==> src/rtl/disp_pkg.sv <==
// disp_pkg: shared FSM state encoding and owner-index width for the display arbiter
package disp_pkg;
  localparam int OW = 3;
  typedef enum logic {IDLE = 1'b0, SHOW = 1'b1} state_t;
endpackage

==> src/rtl/disp_arbiter_rr_pick.sv <==
// rr_pick: combinational round-robin search from (i_ptr+1) mod N -> o_pick one-hot, o_idx, o_valid
module rr_pick
  import disp_pkg::*;
#(
  parameter int N = 3
) (
  input  logic [N-1:0]  i_req,
  input  logic [OW-1:0] i_ptr,
  output logic [N-1:0]  o_pick,
  output logic [OW-1:0] o_idx,
  output logic          o_valid
);
  always_comb begin
    o_idx = '0;
    o_valid = 1'b0;
    o_pick = '0;
    for (int i = N; i >= 1; i--) begin
      if (i_req[(int'(i_ptr) + i) % N]) begin
        o_idx = OW'((int'(i_ptr) + i) % N);
        o_valid = 1'b1;
      end
    end
    for (int j = 0; j < N; j++) o_pick[j] = o_valid && (o_idx == OW'(j));
  end
endmodule

==> src/rtl/disp_arbiter.sv <==
// disp_arbiter: round-robin owner of one multi7 display (i_req/i_values in, o_grant/o_owner/o_digits/o_blank out) with minimum dwell
module disp_arbiter
  import disp_pkg::*;
#(
  parameter int DIGITS       = 4,
  parameter int REQUESTERS   = 3,
  parameter int DWELL_CYCLES = 50_000_000
) (
  input  logic                           i_clk,
  input  logic                           i_rst,
  input  logic [REQUESTERS-1:0]          i_req,
  input  logic [REQUESTERS*DIGITS*4-1:0] i_values,
  output logic [REQUESTERS-1:0]          o_grant,
  output logic [DIGITS*4-1:0]            o_digits,
  output logic                           o_blank,
  output logic [OW-1:0]                  o_owner
);
  localparam int CW = DWELL_CYCLES > 1 ? $clog2(DWELL_CYCLES) : 1;
  localparam int DW = DIGITS * 4;
  state_t                r_state, w_nxt_state;
  logic [REQUESTERS-1:0] r_grant, w_nxt_grant, w_pick;
  logic [OW-1:0]         r_owner, r_ptr, w_idx, w_nxt_owner, w_nxt_ptr;
  logic [CW-1:0]         r_cnt, w_nxt_cnt;
  logic [DW-1:0]         r_digits, w_nxt_digits;
  logic                  r_blank, w_valid, w_sat, w_drop, w_switch;

  rr_pick #(.N(REQUESTERS)) u_rr (
    .i_req  (i_req),
    .i_ptr  (r_ptr),
    .o_pick (w_pick),
    .o_idx  (w_idx),
    .o_valid(w_valid)
  );

  always_ff @(posedge i_clk or posedge i_rst) begin
    if (i_rst) begin
      r_state <= IDLE;
      r_grant <= '0;
      r_owner <= '0;
      r_ptr <= OW'(REQUESTERS - 1);
      r_cnt <= '0;
      r_digits <= '0;
      r_blank <= 1'b1;
    end else begin
      r_state <= w_nxt_state;
      r_grant <= w_nxt_grant;
      r_owner <= w_nxt_owner;
      r_ptr <= w_nxt_ptr;
      r_cnt <= w_nxt_cnt;
      r_digits <= w_nxt_digits;
      r_blank <= w_nxt_state == IDLE;
    end
  end

  // a drop (owner no longer requesting, always true in IDLE) or an expired dwell reopens arbitration
  always_comb begin
    w_sat = r_cnt == CW'(DWELL_CYCLES - 1);
    w_drop = !(|(i_req & r_grant));
    w_switch = w_drop || w_sat;
    w_nxt_state = w_switch ? (w_valid ? SHOW : IDLE) : r_state;
  end

  // search ends on the owner itself, so an expired owner with no rivals re-picks itself and keeps its saturated count
  always_comb begin
    w_nxt_grant = w_switch ? w_pick : r_grant;
    w_nxt_owner = w_switch ? w_idx : r_owner;
    w_nxt_ptr = (w_switch && w_valid) ? w_idx : r_ptr;
    w_nxt_cnt = !w_switch ? r_cnt + 1'b1 : (!w_drop && w_idx == r_owner) ? r_cnt : '0;
    w_nxt_digits = '0;
    for (int k = 0; k < REQUESTERS; k++)
      if (w_nxt_state == SHOW && w_nxt_owner == OW'(k)) w_nxt_digits = i_values[k*DW +: DW];
  end

  assign o_grant = r_grant;
  assign o_owner = r_owner;
  assign o_digits = r_digits;
  assign o_blank = r_blank;
endmodule

==> config.mk <==
export PLATFORM = ihp-sg13g2
export DESIGN_NAME = disp_arbiter
export DESIGN_NICKNAME = d
export VERILOG_FILES = /design/src/rtl/disp_pkg.sv /design/src/rtl/disp_arbiter_rr_pick.sv /design/src/rtl/disp_arbiter.sv
export SDC_FILE = /design/constraint.sdc
export NUM_CORES = 1
export LEC_CHECK = 0
export BUFFER_PORTS_ARGS = -buffer_cell sg13g2_buf_1
export CORE_MARGIN = 20
export CORE_UTILIZATION = 55
export DETAILED_ROUTE_END_ITERATION = 8
export GPL_ROUTABILITY_DRIVEN = 0
export PLACE_DENSITY = 0.79
export SYNTH_ARGS = -nofsm -noshare
export SYNTH_HDL_FRONTEND = slang
export SYNTH_HIERARCHICAL = 1
export SYNTH_SLANG_ARGS = --single-unit
==> constraint.sdc <==
create_clock -name i_clk -period 2 [get_ports i_clk]
set_clock_uncertainty 0.15 [all_clocks]
set_input_delay 0.3 -clock i_clk [delete_from_list [all_inputs] [get_ports i_clk]]
set_output_delay 0.3 -clock i_clk [all_outputs]
set_load 0.01 [all_outputs]
# Word-level counts from Yosys, hierarchy flattened
# Cells that the tools add are included.
# classes
n_addsub	4
n_mul	0
n_reduce_logical	13
n_eq_ne	7
shift	0
n_bitwise	2
mux	23
n_lt_le_gt_ge	3
div	3
# op_table
op	n
32-bit by 4-bit less-than comparator with 1-bit output, second input constant	3
32-bit by 3-bit remainder unit with 32-bit output, second input constant	3
26-bit 2-to-1 mux	2
16-bit 2-to-1 mux	3
26-bit by 1-bit adder with 26-bit output, second input constant	1
26-bit == test, second input constant	1
3-bit 2-to-1 mux	4
1-bit 2-to-1 mux	11
3-bit by 2-bit adder with 4-bit output, second input constant	2
1-bit logical AND	8
1-bit binary-select mux with 2-bit select	3
3-bit by 1-bit == test with 1-bit output, second input constant	2
3-bit by 2-bit == test with 1-bit output, second input constant	2
3-bit zero test	2
3-bit by 1-bit adder with 4-bit output, second input constant	1
3-bit bitwise AND	1
3-bit == test	1
3-bit OR reduction	1
2-bit != test, second input constant	1
1-bit zero test	1
1-bit logical OR	1
1-bit inverter	1
# word_totals
regBits	53
n_memories	0
word_cells	62
romBits	0
ramBits	0
latchBits	0
input_bits	53
out_inout_bits	23

# Longest topological paths before layout
# Gate-level depths: netlist of run 1.
# logic_depth
depth_word	14
depth_mapped	12
mapped_depth_nobuf	10

# Cells and area by module
# The synthesis of run 1 kept the hierarchy.
# modules_own_cells
module	cells_per_inst	instances	area_each_um2	seq_area_each_um2
disp_arbiter	288	1	5040.4	2596.4
rr_pick	29	1	255.8	0.0

# Least setup slack after synthesis of run 1
# Ideal clock, no wire load.
# synth_timing
path_kind	flip-flop to flip-flop
from	register r_ptr[1]
to	register r_cnt[3]
stages_incl_launch_ff	11
n_path_buf	0
t_required_ns	1.724
setup_time_ns	0.126
period_less_slack_ns	1.695
t_arrival_ns	1.419
path_slack_ns	0.305
path_cell_list	dfrbpq_1 -> inv_1 -> nor2b_2 -> a21o_1 -> a221oi_1 -> nor2b_1 -> xor2_1 -> or4_1 -> o21ai_1 -> or3_1 -> a21oi_1
# synth_via
elab_chain_len	11
elab_cells_between_ends	21
classes_between	add/sub (3); div (3); eq/ne (2); mux (12); reduce/logical (1)
# synth_rtl
item	line_no	text
start: declaration	disp_arbiter.sv:22	logic [OW-1:0] r_owner, r_ptr, w_idx, w_nxt_owner, w_nxt_ptr;
start signal: assignment	disp_arbiter.sv:40	r_ptr <= OW'(REQUESTERS - 1);
start signal: assignment	disp_arbiter.sv:48	r_ptr <= w_nxt_ptr;
3-bit by 2-bit adder with 4-bit output	disp_arbiter_rr_pick.sv:18, disp_arbiter_rr_pick.sv:19	
32-bit by 3-bit remainder unit with 32-bit output	disp_arbiter_rr_pick.sv:18, disp_arbiter_rr_pick.sv:19	
1-bit binary-select mux with 2-bit select	disp_arbiter_rr_pick.sv:18	if (i_req[(int'(i_ptr) + i) % N]) begin
1-bit 2-to-1 mux (not written as such) (2 in series)	disp_arbiter_rr_pick.sv:18	
3-bit 2-to-1 mux (2 in series)	disp_arbiter_rr_pick.sv:18	
3-bit 2-to-1 mux *	disp_arbiter_rr_pick.sv:18	
named net w_idx[0]	disp_arbiter.sv:22	
3-bit == test *	disp_arbiter.sv:68	w_nxt_cnt = !w_switch ? r_cnt + 1'b1 : (!w_drop && w_idx == r_owner) ? r_cnt : '0;
1-bit logical AND *	disp_arbiter.sv:68	
2-bit != test (no line) *	-	
end signal: assignment	disp_arbiter.sv:49	r_cnt <= w_nxt_cnt;
end: declaration	disp_arbiter.sv:23	logic [CW-1:0] r_cnt, w_nxt_cnt;
# The timed path passes the listed nets; every way through them passes the cells marked *. The select of a mux whose other input is x is not followed.
# A chain may end at the register's enable or synchronous reset.

# Worst setup path in the final report of run 1
# layout_timing
from	register r_ptr[1]
to	register r_digits[9] (netlist: o_digits[9])
# layout_via
elab_chain_len	14
elab_cells_between_ends	33
classes_between	add/sub (3); div (3); eq/ne (2); mux (21); reduce/logical (4)
# layout_rtl
item	line_no	text
3-bit by 2-bit adder with 4-bit output	disp_arbiter_rr_pick.sv:18, disp_arbiter_rr_pick.sv:19	
32-bit by 3-bit remainder unit with 32-bit output	disp_arbiter_rr_pick.sv:18, disp_arbiter_rr_pick.sv:19	
1-bit binary-select mux with 2-bit select	disp_arbiter_rr_pick.sv:18	
1-bit 2-to-1 mux (not written as such) (2 in series)	disp_arbiter_rr_pick.sv:18	
3-bit 2-to-1 mux (2 in series)	disp_arbiter_rr_pick.sv:18	
3-bit 2-to-1 mux *	disp_arbiter_rr_pick.sv:18	
named net w_idx[0]	disp_arbiter.sv:22	
3-bit 2-to-1 mux *	disp_arbiter.sv:66	w_nxt_owner = w_switch ? w_idx : r_owner;
3-bit zero test	disp_arbiter.sv:71	if (w_nxt_state == SHOW && w_nxt_owner == OW'(k)) w_nxt_digits = i_values[k*DW +: DW];
1-bit logical AND	disp_arbiter.sv:71	
16-bit 2-to-1 mux (2 in series)	disp_arbiter.sv:71	
16-bit 2-to-1 mux *	disp_arbiter.sv:71	
named net w_nxt_digits[9]	disp_arbiter.sv:24	logic [DW-1:0] r_digits, w_nxt_digits;
end signal: assignment	disp_arbiter.sv:50	r_digits <= w_nxt_digits;
end: declaration	disp_arbiter.sv:24	
# Marks and branches as above.

==> results of run 1 <==
metrics by stage:
stage / setup slack, ns / cells / util, % / hold WS (ns) / area, µm²
3_5_place_dp: 0.0895 / 407 / 63.7 / 0.161 / 5890
4_1_cts: 0.156 / 419 / 65.3 / 0.0568 / 6040
3_3_place_gp: 0.171 / 407 / 63.7 / 0.159 / 5890
5_1_grt: 0.0177 / 419 / 65.4 / 0.0562 / 6050
6_report: 0.203 / 419 / 65.4 / 0.0704 / 6050
2_1_floorplan: 0.305 / 317 / - / 0.138 / 5300
kinds of logic (layout without fill, tap and decap cells):
| logic type | Yosys count | after routing | synth area share, % |
|---|---|---|---|
| mux | 25 | 25 | 8.56 |
| buf+inv | 58 | 160 | 7.88 |
| simple gates | 99 | 99 | 17.5 |
| flops | 53 | 53 | 49.0 |
| xor+xnor | 25 | 25 | 6.85 |
| compound gates | 56 | 56 | 10.0 |
| other cells | 1 | 1 | 0.137 |
what timing repair did:
action,CTS,global route
hold endpoints to repair,0,0
resized for setup,0,2
endpoints found under the setup margin,0,10
path summary, 6_finish.rpt:
kind,endpoint,depth (start not counted)
setup / recovery,o_digits[9],12
hold / removal,o_digits[9],3
setup reg to reg,o_digits[9],12
hold reg to reg,r_cnt[5],2
max in group asynchronous,o_digits[1],4
min in group asynchronous,o_owner[0],2
layer usage:
metal   up-vias  part of all wire (%)  global-route usage [%]
Metal5        -                     0                       0
Metal4        0                   1.4                  0.0485
Metal3       34                    44                    10.8
Metal2      993                    55                    17.2
Metal1     1287                     -                       -
synth_stat cells, types with 3 or more instances:
cell       n
mux2_1    25
xor2_1    14
buf_4      5
nand3_1   11
o21ai_1   43
or2_1      3
nor2_1    29
a21oi_1    7
or4_1      3
or3_1      3
nand2_1   14
and2_1     7
nand2b_1   3
inv_1     44
nor2b_1    4
nand4_1    6
xnor2_1   11
buf_1      7
dfrbpq_1  53
worst min-delay path, cell delays in order:
cell and delay (ns):
buf_1 0.05, o21ai_1 0.04, o21ai_1 0.04
sequential cells by signal, summed over array words and instances, names as in the netlist:
name      count
o_blank       1
r_state       1
r_cnt        26
o_owner       3
r_ptr         3
o_digits     16
o_grant       3
power by group through the flow:
stage | logic, mW | clock network, mW | registers (mW)
6_report | 0.980 | 0.393 | 1.89
3_3_place_gp | 0.956 | 0 | 1.91
4_1_cts | 0.982 | 0.408 | 1.89
2_1_floorplan | 0.673 | 0 | 1.94
3_5_place_dp | 0.979 | 0 | 1.91
5_1_grt | 1.08 | 0.442 | 1.91
layout make-up:
type                            instances  area share [%]
Clock buffer                            9            2.16
Clock inverter                          3           0.270
Inverter                               44            3.96
Multi-Input combinational cell        205            37.7
Sequential cell                        53            42.9
Tie cell                                1           0.120
Timing Repair Buffer                  104            12.9
==> impl_metrics.py, run 1 <==
metrics = {
    "outcome": {
        "status": "finished, final reports clean",
    },
    "power_and_ir_drop": {
        "totalPowerFinal_mw": 3.26,
        "swShare_pct": 25.2,
        "p_clk_share_pct": 12.1,
        "p_comb_share_pct": 30.1,
        "power_density_nw_per_um2": 539,
        "p_int_mw": 2.44,
        "cellLeakagePower_nw": 231,
        "ir_drop_uv": 5730,
        "seq_power_share_pct": 57.9,
        "p_switching_mw": 0.821,
    },
    "layout": {
        "multi_input_area_um2": 2280,
        "fill_cells": 451,
        "seq_area_um2": 2600,
        "layout_common_cells": "buf_1, dfrbpq_1, inv_1, o21ai_1, nor2_1",
        "antenna_cells": 0,
        "final_nets": 471,
        "layout_commonest_cell": "buf_1",
        "drive_gt1_share_pct": 6.21,
        "area_growth_pct": 14.3,
    },
    "worst_setup_path": {
        "critical_path.max_stage_delay_ns": 0.19,
        "cp_num_buf_inv": 3,
        "start_kind": "register",
        "path_cells": "inv_1 -> nor2b_2 -> a21o_1 -> a221oi_1 -> nor2b_2 -> nand4_1 -> nor2_1 -> a221oi_1 -> buf_4 -> buf_1 -> mux2_1 -> o21ai_1",
        "slowest_stage": "dfrbpq_1",
        "crit_arrival_ns": 1.76,
        "crit_fanout": 8,
        "path_class": "register to register",
        "worstReg2RegStart": "r_ptr[1]",
        "r2r_slack_ns": 0.20,
        "critPathRequiredTime_ns": 1.96,
        "setup.worst_path.end_class": "register",
        "crit_family": "compound AO/OA/AOI/OAI gates",
        "crit_start": "r_ptr[1]",
    },
    "floorplanning": {
        "initial_utilization_pct": 57.2,
        "rows": 25,
        "design.core.area_um2": 9250,
        "top_level_ports": 76,
        "die_w_um": 138,
        "die_h_um": 138,
        "tapCellCount": 0,
        "die_area_um2": 19100,
    },
    "synthesis": {
        "synth_nets": 370,
        "synthCells": 317,
        "synth_top_area_share_pct": 49.0,
        "synth_area_leaders": "dfrbpq_1, mux2_1, o21ai_1",
        "seq_area_frac_synth_pct": 49.0,
        "synthFlopType": "dfrbpq_1",
        "ys_types": 38,
        "yosysWarningCount": 4,
        "synth-seq-cells": 53,
        "synth_area_per_cell_um2": 16.7,
        "yosys.area.top_type": "dfrbpq_1",
        "syn_area_um2": 5300,
    },
    "cts": {
        "postCtsSetupBuffers": 0,
        "clk_latency_ns": 0.24,
        "cts-htree-levels": 3,
        "cts_tree": "done",
        "cts.sinks": 53,
        "cts_root_buf": "buf_4",
        "hold_buffers": 0,
        "numCtsBuffers": 9,
        "clock_path_buffers": 2,
        "clkTransAtPathRegs_ns": 0.05,
    },
    "drt": {
        "post_drt_wl_per_cell_um": 22.7,
        "totalWireLength_um": 9500,
        "route.metal3.wl_um": 4150,
        "first_iter_violations": 115,
        "dr.pass1.iters": 4,
        "avgViaCountPerCell": 5.52,
        "drcViolationCount": 0,
        "wl_metal2_um": 5210,
        "vias": 2314,
        "ant_nets": 0,
        "wl_metal4_um": 133,
    },
    "timing": {
        "finalMaxSlewViolations": 0,
        "period_share_pct": 89.9,
        "drv_fanout": 0,
        "max_freq_mhz": 556,
        "slew_headroom_pct": 89.2,
        "fin_setup_tns_ns": 0,
        "setup-violations-final": 0,
        "tightest_slew_ns": 0.271,
        "rsz0062_at_grt": "false",
        "post-route-min-period_ns": 1.80,
        "final-hold-violation-count": 0,
    },
    "flow_run": {
        "maxCapViolCount": 0,
    },
    "grt": {
        "antenna_found_initial": 0,
        "overflow": 0,
        "groute.usage.overall_pct": 6.82,
        "first_global_vias": 2367,
        "grt_start_max_net_pins": 9,
        "grt_pass1_wl_um": 14800,
    },
    "place": {
        "portBuffers": 75,
        "hpwl_um": 7860,
    },
    "worst_hold_path": {
        "hp-class": "input pin to register",
        "hold_start": "i_values[41]",
    },
}
(Power assumes the default switching activity.)
==> inputs of run 2 (changes only) <==
--- a/config.mk
+++ b/config.mk
@@ -7,10 +7,10 @@
 export LEC_CHECK = 0
 export BUFFER_PORTS_ARGS = -buffer_cell sg13g2_buf_1
 export CORE_MARGIN = 20
-export CORE_UTILIZATION = 55
+export CORE_UTILIZATION = 59
 export DETAILED_ROUTE_END_ITERATION = 8
 export GPL_ROUTABILITY_DRIVEN = 0
-export PLACE_DENSITY = 0.79
+export PLACE_DENSITY = 0.85
 export SYNTH_ARGS = -nofsm -noshare
 export SYNTH_HDL_FRONTEND = slang
 export SYNTH_HIERARCHICAL = 1
==> constraint.sdc (replaced) <==
create_clock -name i_clk -period 2.3 [get_ports i_clk]
set_clock_uncertainty 0.15 [all_clocks]
set_input_delay 0.345 -clock i_clk [delete_from_list [all_inputs] [get_ports i_clk]]
set_output_delay 0.345 -clock i_clk [all_outputs]
set_load 0.01 [all_outputs]
==> impl_metrics.py, run 2 (synthesized netlist as in run 1, its figures left out) <==
metrics = {
    "outcome": {
        "status": "finished, final reports clean",
    },
    "floorplanning": {
        "tapCellCount": 0,
        "top_level_ports": 76,
        "die_area_um2": 18200,
        "die_w_um": 135,
        "initial_utilization_pct": 61.7,
        "rows": 24,
        "design.core.area_um2": 8580,
        "die_h_um": 135,
    },
    "cts": {
        "cts-htree-levels": 3,
        "post_cts_resized": 0,
        "clock_path_buffers": 2,
        "cts_tree": "done",
        "numCtsBuffers": 9,
        "clk_latency_ns": 0.24,
        "postCtsSetupBuffers": 0,
        "clkTransAtPathRegs_ns": 0.05,
        "hold_buffers": 0,
        "cts_root_buf": "buf_4",
        "cts.sinks": 53,
    },
    "power_and_ir_drop": {
        "swShare_pct": 25.2,
        "p_comb_share_pct": 29.0,
        "totalPowerFinal_mw": 2.79,
        "cellLeakagePower_nw": 194,
        "p_clk_share_pct": 12.1,
        "p_switching_mw": 0.702,
        "seq_power_share_pct": 58.9,
        "power_density_nw_per_um2": 467,
        "ir_drop_uv": 2720,
        "p_int_mw": 2.09,
    },
    "layout": {
        "layout_common_cells": "buf_1, dfrbpq_1, inv_1, o21ai_1, nor2_1",
        "top_register": "r_cnt",
        "drive_gt1_share_pct": 5.83,
        "final_nets": 464,
        "antenna_cells": 0,
        "largest_reg_flops": 26,
        "fin_util_pct": 69.6,
        "area_growth_pct": 12.8,
        "final_cells": 412,
        "fin_area_um2": 5970,
        "layout_commonest_cell": "buf_1",
    },
    "drt": {
        "post_drt_wl_per_cell_um": 22.9,
        "first_iter_violations": 105,
        "dr.pass1.iters": 4,
        "ant_nets": 0,
        "drcViolationCount": 0,
        "avgViaCountPerCell": 5.60,
        "vias": 2309,
        "totalWireLength_um": 9430,
    },
    "worst_setup_path": {
        "crit_arrival_ns": 2.00,
        "crit_fanout": 7,
        "crit_family": "simple AND/OR/NAND/NOR gates",
        "critical_path.max_stage_delay_ns": 0.32,
        "start_kind": "register",
        "reg2reg_to": "r_cnt[5]",
        "slowest_stage": "o21ai_1",
        "worstReg2RegStart": "r_ptr[1]",
        "critPathRequiredTime_ns": 2.26,
        "r2r_slack_ns": 0.27,
        "path_class": "register to register",
        "cp_num_buf_inv": 1,
        "setup.worst_path.end_class": "register",
        "reg2reg_depth": 10,
        "path_cells": "inv_1 -> nor2b_2 -> a21o_1 -> a221oi_1 -> nor2b_1 -> xor2_1 -> or4_1 -> o21ai_1 -> or3_1 -> a21oi_1",
    },
    "place": {
        "dp.cells": 400,
        "portBuffers": 75,
        "placed_area_um2": 5830,
        "place_ws_ns": 0.208,
        "hpwl_um": 7650,
    },
    "grt": {
        "first_global_vias": 2429,
        "groute.usage.overall_pct": 7.58,
        "grt_start_max_net_pins": 9,
        "overflow": 0,
        "antenna_found_initial": 0,
        "grt_pass1_wl_um": 15200,
    },
    "worst_hold_path": {
        "hold_path_depth": 3,
        "min_to": "o_digits[12]",
        "hp-class": "input pin to register",
        "hold_start": "i_values[44]",
    },
    "timing": {
        "tightest_slew_ns": 0.370,
        "post-route-min-period_ns": 2.03,
        "period_share_pct": 88.3,
        "rsz0062_at_grt": "false",
        "worst_slack_ns": 0.269,
        "holdWs_ns": 0.121,
        "drv_fanout": 0,
        "slew_headroom_pct": 85.2,
        "finalMaxSlewViolations": 0,
        "fin_setup_tns_ns": 0,
        "final-hold-violation-count": 0,
        "max_freq_mhz": 492,
        "setup-violations-final": 0,
    },
    "flow_run": {
        "maxCapViolCount": 0,
    },
}
-- run 2: worst max path at each step --
stage               depth (start not counted)        to     start  slack [ns]
global route                               10  r_cnt[4]  r_ptr[1]        0.11
CTS                                        10  r_cnt[4]  r_ptr[1]        0.29
detailed placement                         10  r_cnt[4]  i_req[1]        0.21
finish                                     10  r_cnt[5]  r_ptr[1]        0.27
global placement                           10  r_cnt[5]  i_req[1]        0.26
floorplan                                   9  r_cnt[3]  i_req[0]        0.57
-- run 2: power by group through the flow --
| stage | Clock, mW | Combinational, mW | Sequential [mW] |
|---|---|---|---|
| after floorplan | 0 | 0.585 | 1.68 |
| after global placement | 0 | 0.792 | 1.66 |
| after detailed placement | 0 | 0.809 | 1.66 |
| after CTS | 0.348 | 0.815 | 1.65 |
| after global routing | 0.379 | 0.896 | 1.66 |
| final | 0.338 | 0.810 | 1.64 |
-- run 2: tightest hold or removal path, stage by stage --
cell	delay, ns
buf_1	0.05
o21ai_1	0.04
o21ai_1	0.04
-- run 2: layout make-up --
class / count / area (µm²)
multi-input cells: 205 / 2280
clock buffers: 9 / 131
tie cells: 1 / 7.26
inverters: 44 / 240
repair buffers: 97 / 709
flip-flops and latches: 53 / 2600
fillers: 400 / 2600
clock inverters: 3 / 16.3
-- run 2: routing by layer --
layer / wire, µm / up-vias / track usage (%)
Metal5: 0 / - / 0
Metal4: 167 / 0 / 0
Metal2: 5000 / 1005 / 19.6
Metal1: - / 1271 / -
Metal3: 4260 / 33 / 11.7
==> inputs of run 3 (changes only) <==
--- a/config.mk
+++ b/config.mk
@@ -7,10 +7,10 @@
 export LEC_CHECK = 0
 export BUFFER_PORTS_ARGS = -buffer_cell sg13g2_buf_1
 export CORE_MARGIN = 20
-export CORE_UTILIZATION = 59
+export CORE_UTILIZATION = 55
 export DETAILED_ROUTE_END_ITERATION = 8
 export GPL_ROUTABILITY_DRIVEN = 0
-export PLACE_DENSITY = 0.85
+export PLACE_DENSITY = 0.79
 export SYNTH_ARGS = -nofsm -noshare
 export SYNTH_HDL_FRONTEND = slang
 export SYNTH_HIERARCHICAL = 1
==> constraint.sdc (replaced) <==
create_clock -name i_clk -period 2.02 [get_ports i_clk]
set_clock_uncertainty 0.15 [all_clocks]
set_input_delay 0.303 -clock i_clk [delete_from_list [all_inputs] [get_ports i_clk]]
set_output_delay 0.303 -clock i_clk [all_outputs]
set_load 0.01 [all_outputs]
==> impl_metrics.py, run 3 (synthesized netlist as in run 1, its figures left out) <==
metrics = {
    "worst_setup_path": {
        "crit_arrival_ns": 1.81,
        "setup.worst_path.end_class": "register",
        "start_kind": "register",
        "crit_fanout": 8,
        "critPathRequiredTime_ns": 1.97,
        "path_class": "register to register",
    },
    "timing": {
        "setup-violations-final": 0,
        "finalMaxSlewViolations": 0,
        "drv_fanout": 0,
        "max_freq_mhz": 539,
        "post-route-min-period_ns": 1.86,
        "period_share_pct": 91.9,
        "tightest_slew_ns": 0.266,
        "slew_headroom_pct": 89.4,
        "fin_setup_tns_ns": 0,
        "worst_slack_ns": 0.164,
        "final-hold-violation-count": 0,
        "rsz0062_at_grt": "false",
    },
    "cts": {
        "hold_buffers": 0,
        "cts-htree-levels": 3,
        "clkTransAtPathRegs_ns": 0.05,
        "cts.sinks": 53,
        "clock_path_buffers": 2,
        "post_cts_resized": 0,
        "cts_root_buf": "buf_4",
        "postCtsSetupBuffers": 0,
        "clk_latency_ns": 0.23,
        "cts_tree": "done",
        "numCtsBuffers": 9,
    },
    "layout": {
        "area_growth_pct": 14.4,
        "largest_reg_flops": 26,
        "seq_area_um2": 2600,
        "layout_common_cells": "buf_1, dfrbpq_1, inv_1, o21ai_1, nor2_1",
        "multi_input_area_um2": 2280,
        "final_nets": 473,
        "top_register": "r_cnt",
        "fill_cells": 461,
        "layout_commonest_cell": "buf_1",
        "drive_gt1_share_pct": 7.13,
        "antenna_cells": 0,
    },
    "power_and_ir_drop": {
        "power_density_nw_per_um2": 530,
        "p_int_mw": 2.40,
        "totalPowerFinal_mw": 3.21,
        "p_clk_share_pct": 12.0,
        "cellLeakagePower_nw": 230,
        "p_switching_mw": 0.818,
        "seq_power_share_pct": 58.3,
        "swShare_pct": 25.4,
        "p_comb_share_pct": 29.7,
        "ir_drop_uv": 3940,
    },
    "grt": {
        "grt_start_max_net_pins": 9,
        "antenna_found_initial": 0,
        "metal4_usage_pct": 0,
        "gr-usage-metal3_pct": 11.0,
        "grt_pass1_wl_um": 15600,
        "overflow": 0,
        "use_metal2_pct": 18.6,
        "grt_busiest_layer": "Metal2",
        "first_global_vias": 2387,
        "groute.usage.overall_pct": 7.15,
    },
    "flow_run": {
        "maxCapViolCount": 0,
    },
    "place": {
        "hpwl_um": 8050,
        "place_ws_ns": 0.0850,
        "portBuffers": 75,
    },
    "drt": {
        "vias": 2375,
        "avgViaCountPerCell": 5.64,
        "totalWireLength_um": 9910,
        "ant_nets": 0,
        "drcViolationCount": 0,
        "first_iter_violations": 128,
        "dr.pass1.iters": 4,
        "post_drt_wl_per_cell_um": 23.5,
    },
    "floorplanning": {
        "top_level_ports": 76,
        "rows": 25,
        "die_area_um2": 19100,
        "die_h_um": 138,
        "tapCellCount": 0,
        "initial_utilization_pct": 57.2,
        "die_w_um": 138,
        "design.core.area_um2": 9250,
    },
    "outcome": {
        "status": "finished, final reports clean",
    },
    "worst_hold_path": {
        "hp-class": "input pin to register",
    },
}
## run 3: cell types whose count changed in the layout (fill, tap and decap cells not counted)
cell and change:
nor2_1 -1, buf_1 +5, nor2_2 +1, nor2b_2 +1, nor2b_1 -1, buf_2 +3
buf_4 +1
## run 3: path summary, 6_finish.rpt
| kind | start | endpoint | slack (ns) | cells past startpoint |
|---|---|---|---|---|
| setup / recovery | r_ptr[1] | o_digits[6] | 0.16 | 12 |
| hold / removal | i_values[42] | o_digits[10] | 0.08 | 3 |
| setup reg to reg | r_ptr[1] | o_digits[6] | 0.16 | 12 |
| hold reg to reg | r_cnt[5] | r_cnt[5] | 0.18 | 2 |
| max in group asynchronous | i_rst | o_digits[0] | 1.01 | 4 |
| min in group asynchronous | i_rst | r_ptr[2] | 0.28 | 2 |
## run 3: power by group through the flow
stage,Clock [mW],Combinational [mW],Sequential (mW)
floorplan,0,0.666,1.92
global placement,0,0.924,1.89
detailed placement,0,0.946,1.90
CTS,0.397,0.954,1.88
global route,0.436,1.05,1.89
finish,0.387,0.953,1.87
## run 3: layout make-up
class,instances,share of cell area (%)
flip-flops and latches,53,42.8
multi-input cells,205,37.7
repair buffers,106,13.0
inverters,44,3.95
clock buffers,9,2.16
clock inverters,3,0.269
tie cells,1,0.120
## run 3: routing by layer
metal / vias to the layer above / routed length (µm)
Metal5: - / 0
Metal4: 0 / 162
Metal3: 38 / 4290
Metal2: 1047 / 5460
Metal1: 1290 / -
## run 3: through the flow
step                hold slack, ns  instances  utilization, %  instance area [µm²]
detailed placement           0.155        409            63.8                 5900
CTS                         0.0694        421            65.4                 6050
global route                0.0684        421            65.5                 6060
finish                      0.0817        421            65.5                 6060
floorplan                    0.138        317               -                 5300
global placement             0.157        409            63.8                 5900
## run 3: critical path: stages, from the launching register on
cell      delay [ns]
dfrbpq_1        0.19
inv_1           0.08
nor2b_2         0.12
a21o_1          0.12
a221oi_1        0.15
nor2b_2         0.09
nand4_1         0.06
nor2_1          0.04
a221oi_1        0.13
buf_2           0.17
buf_2           0.18
mux2_1          0.19
o21ai_1         0.08
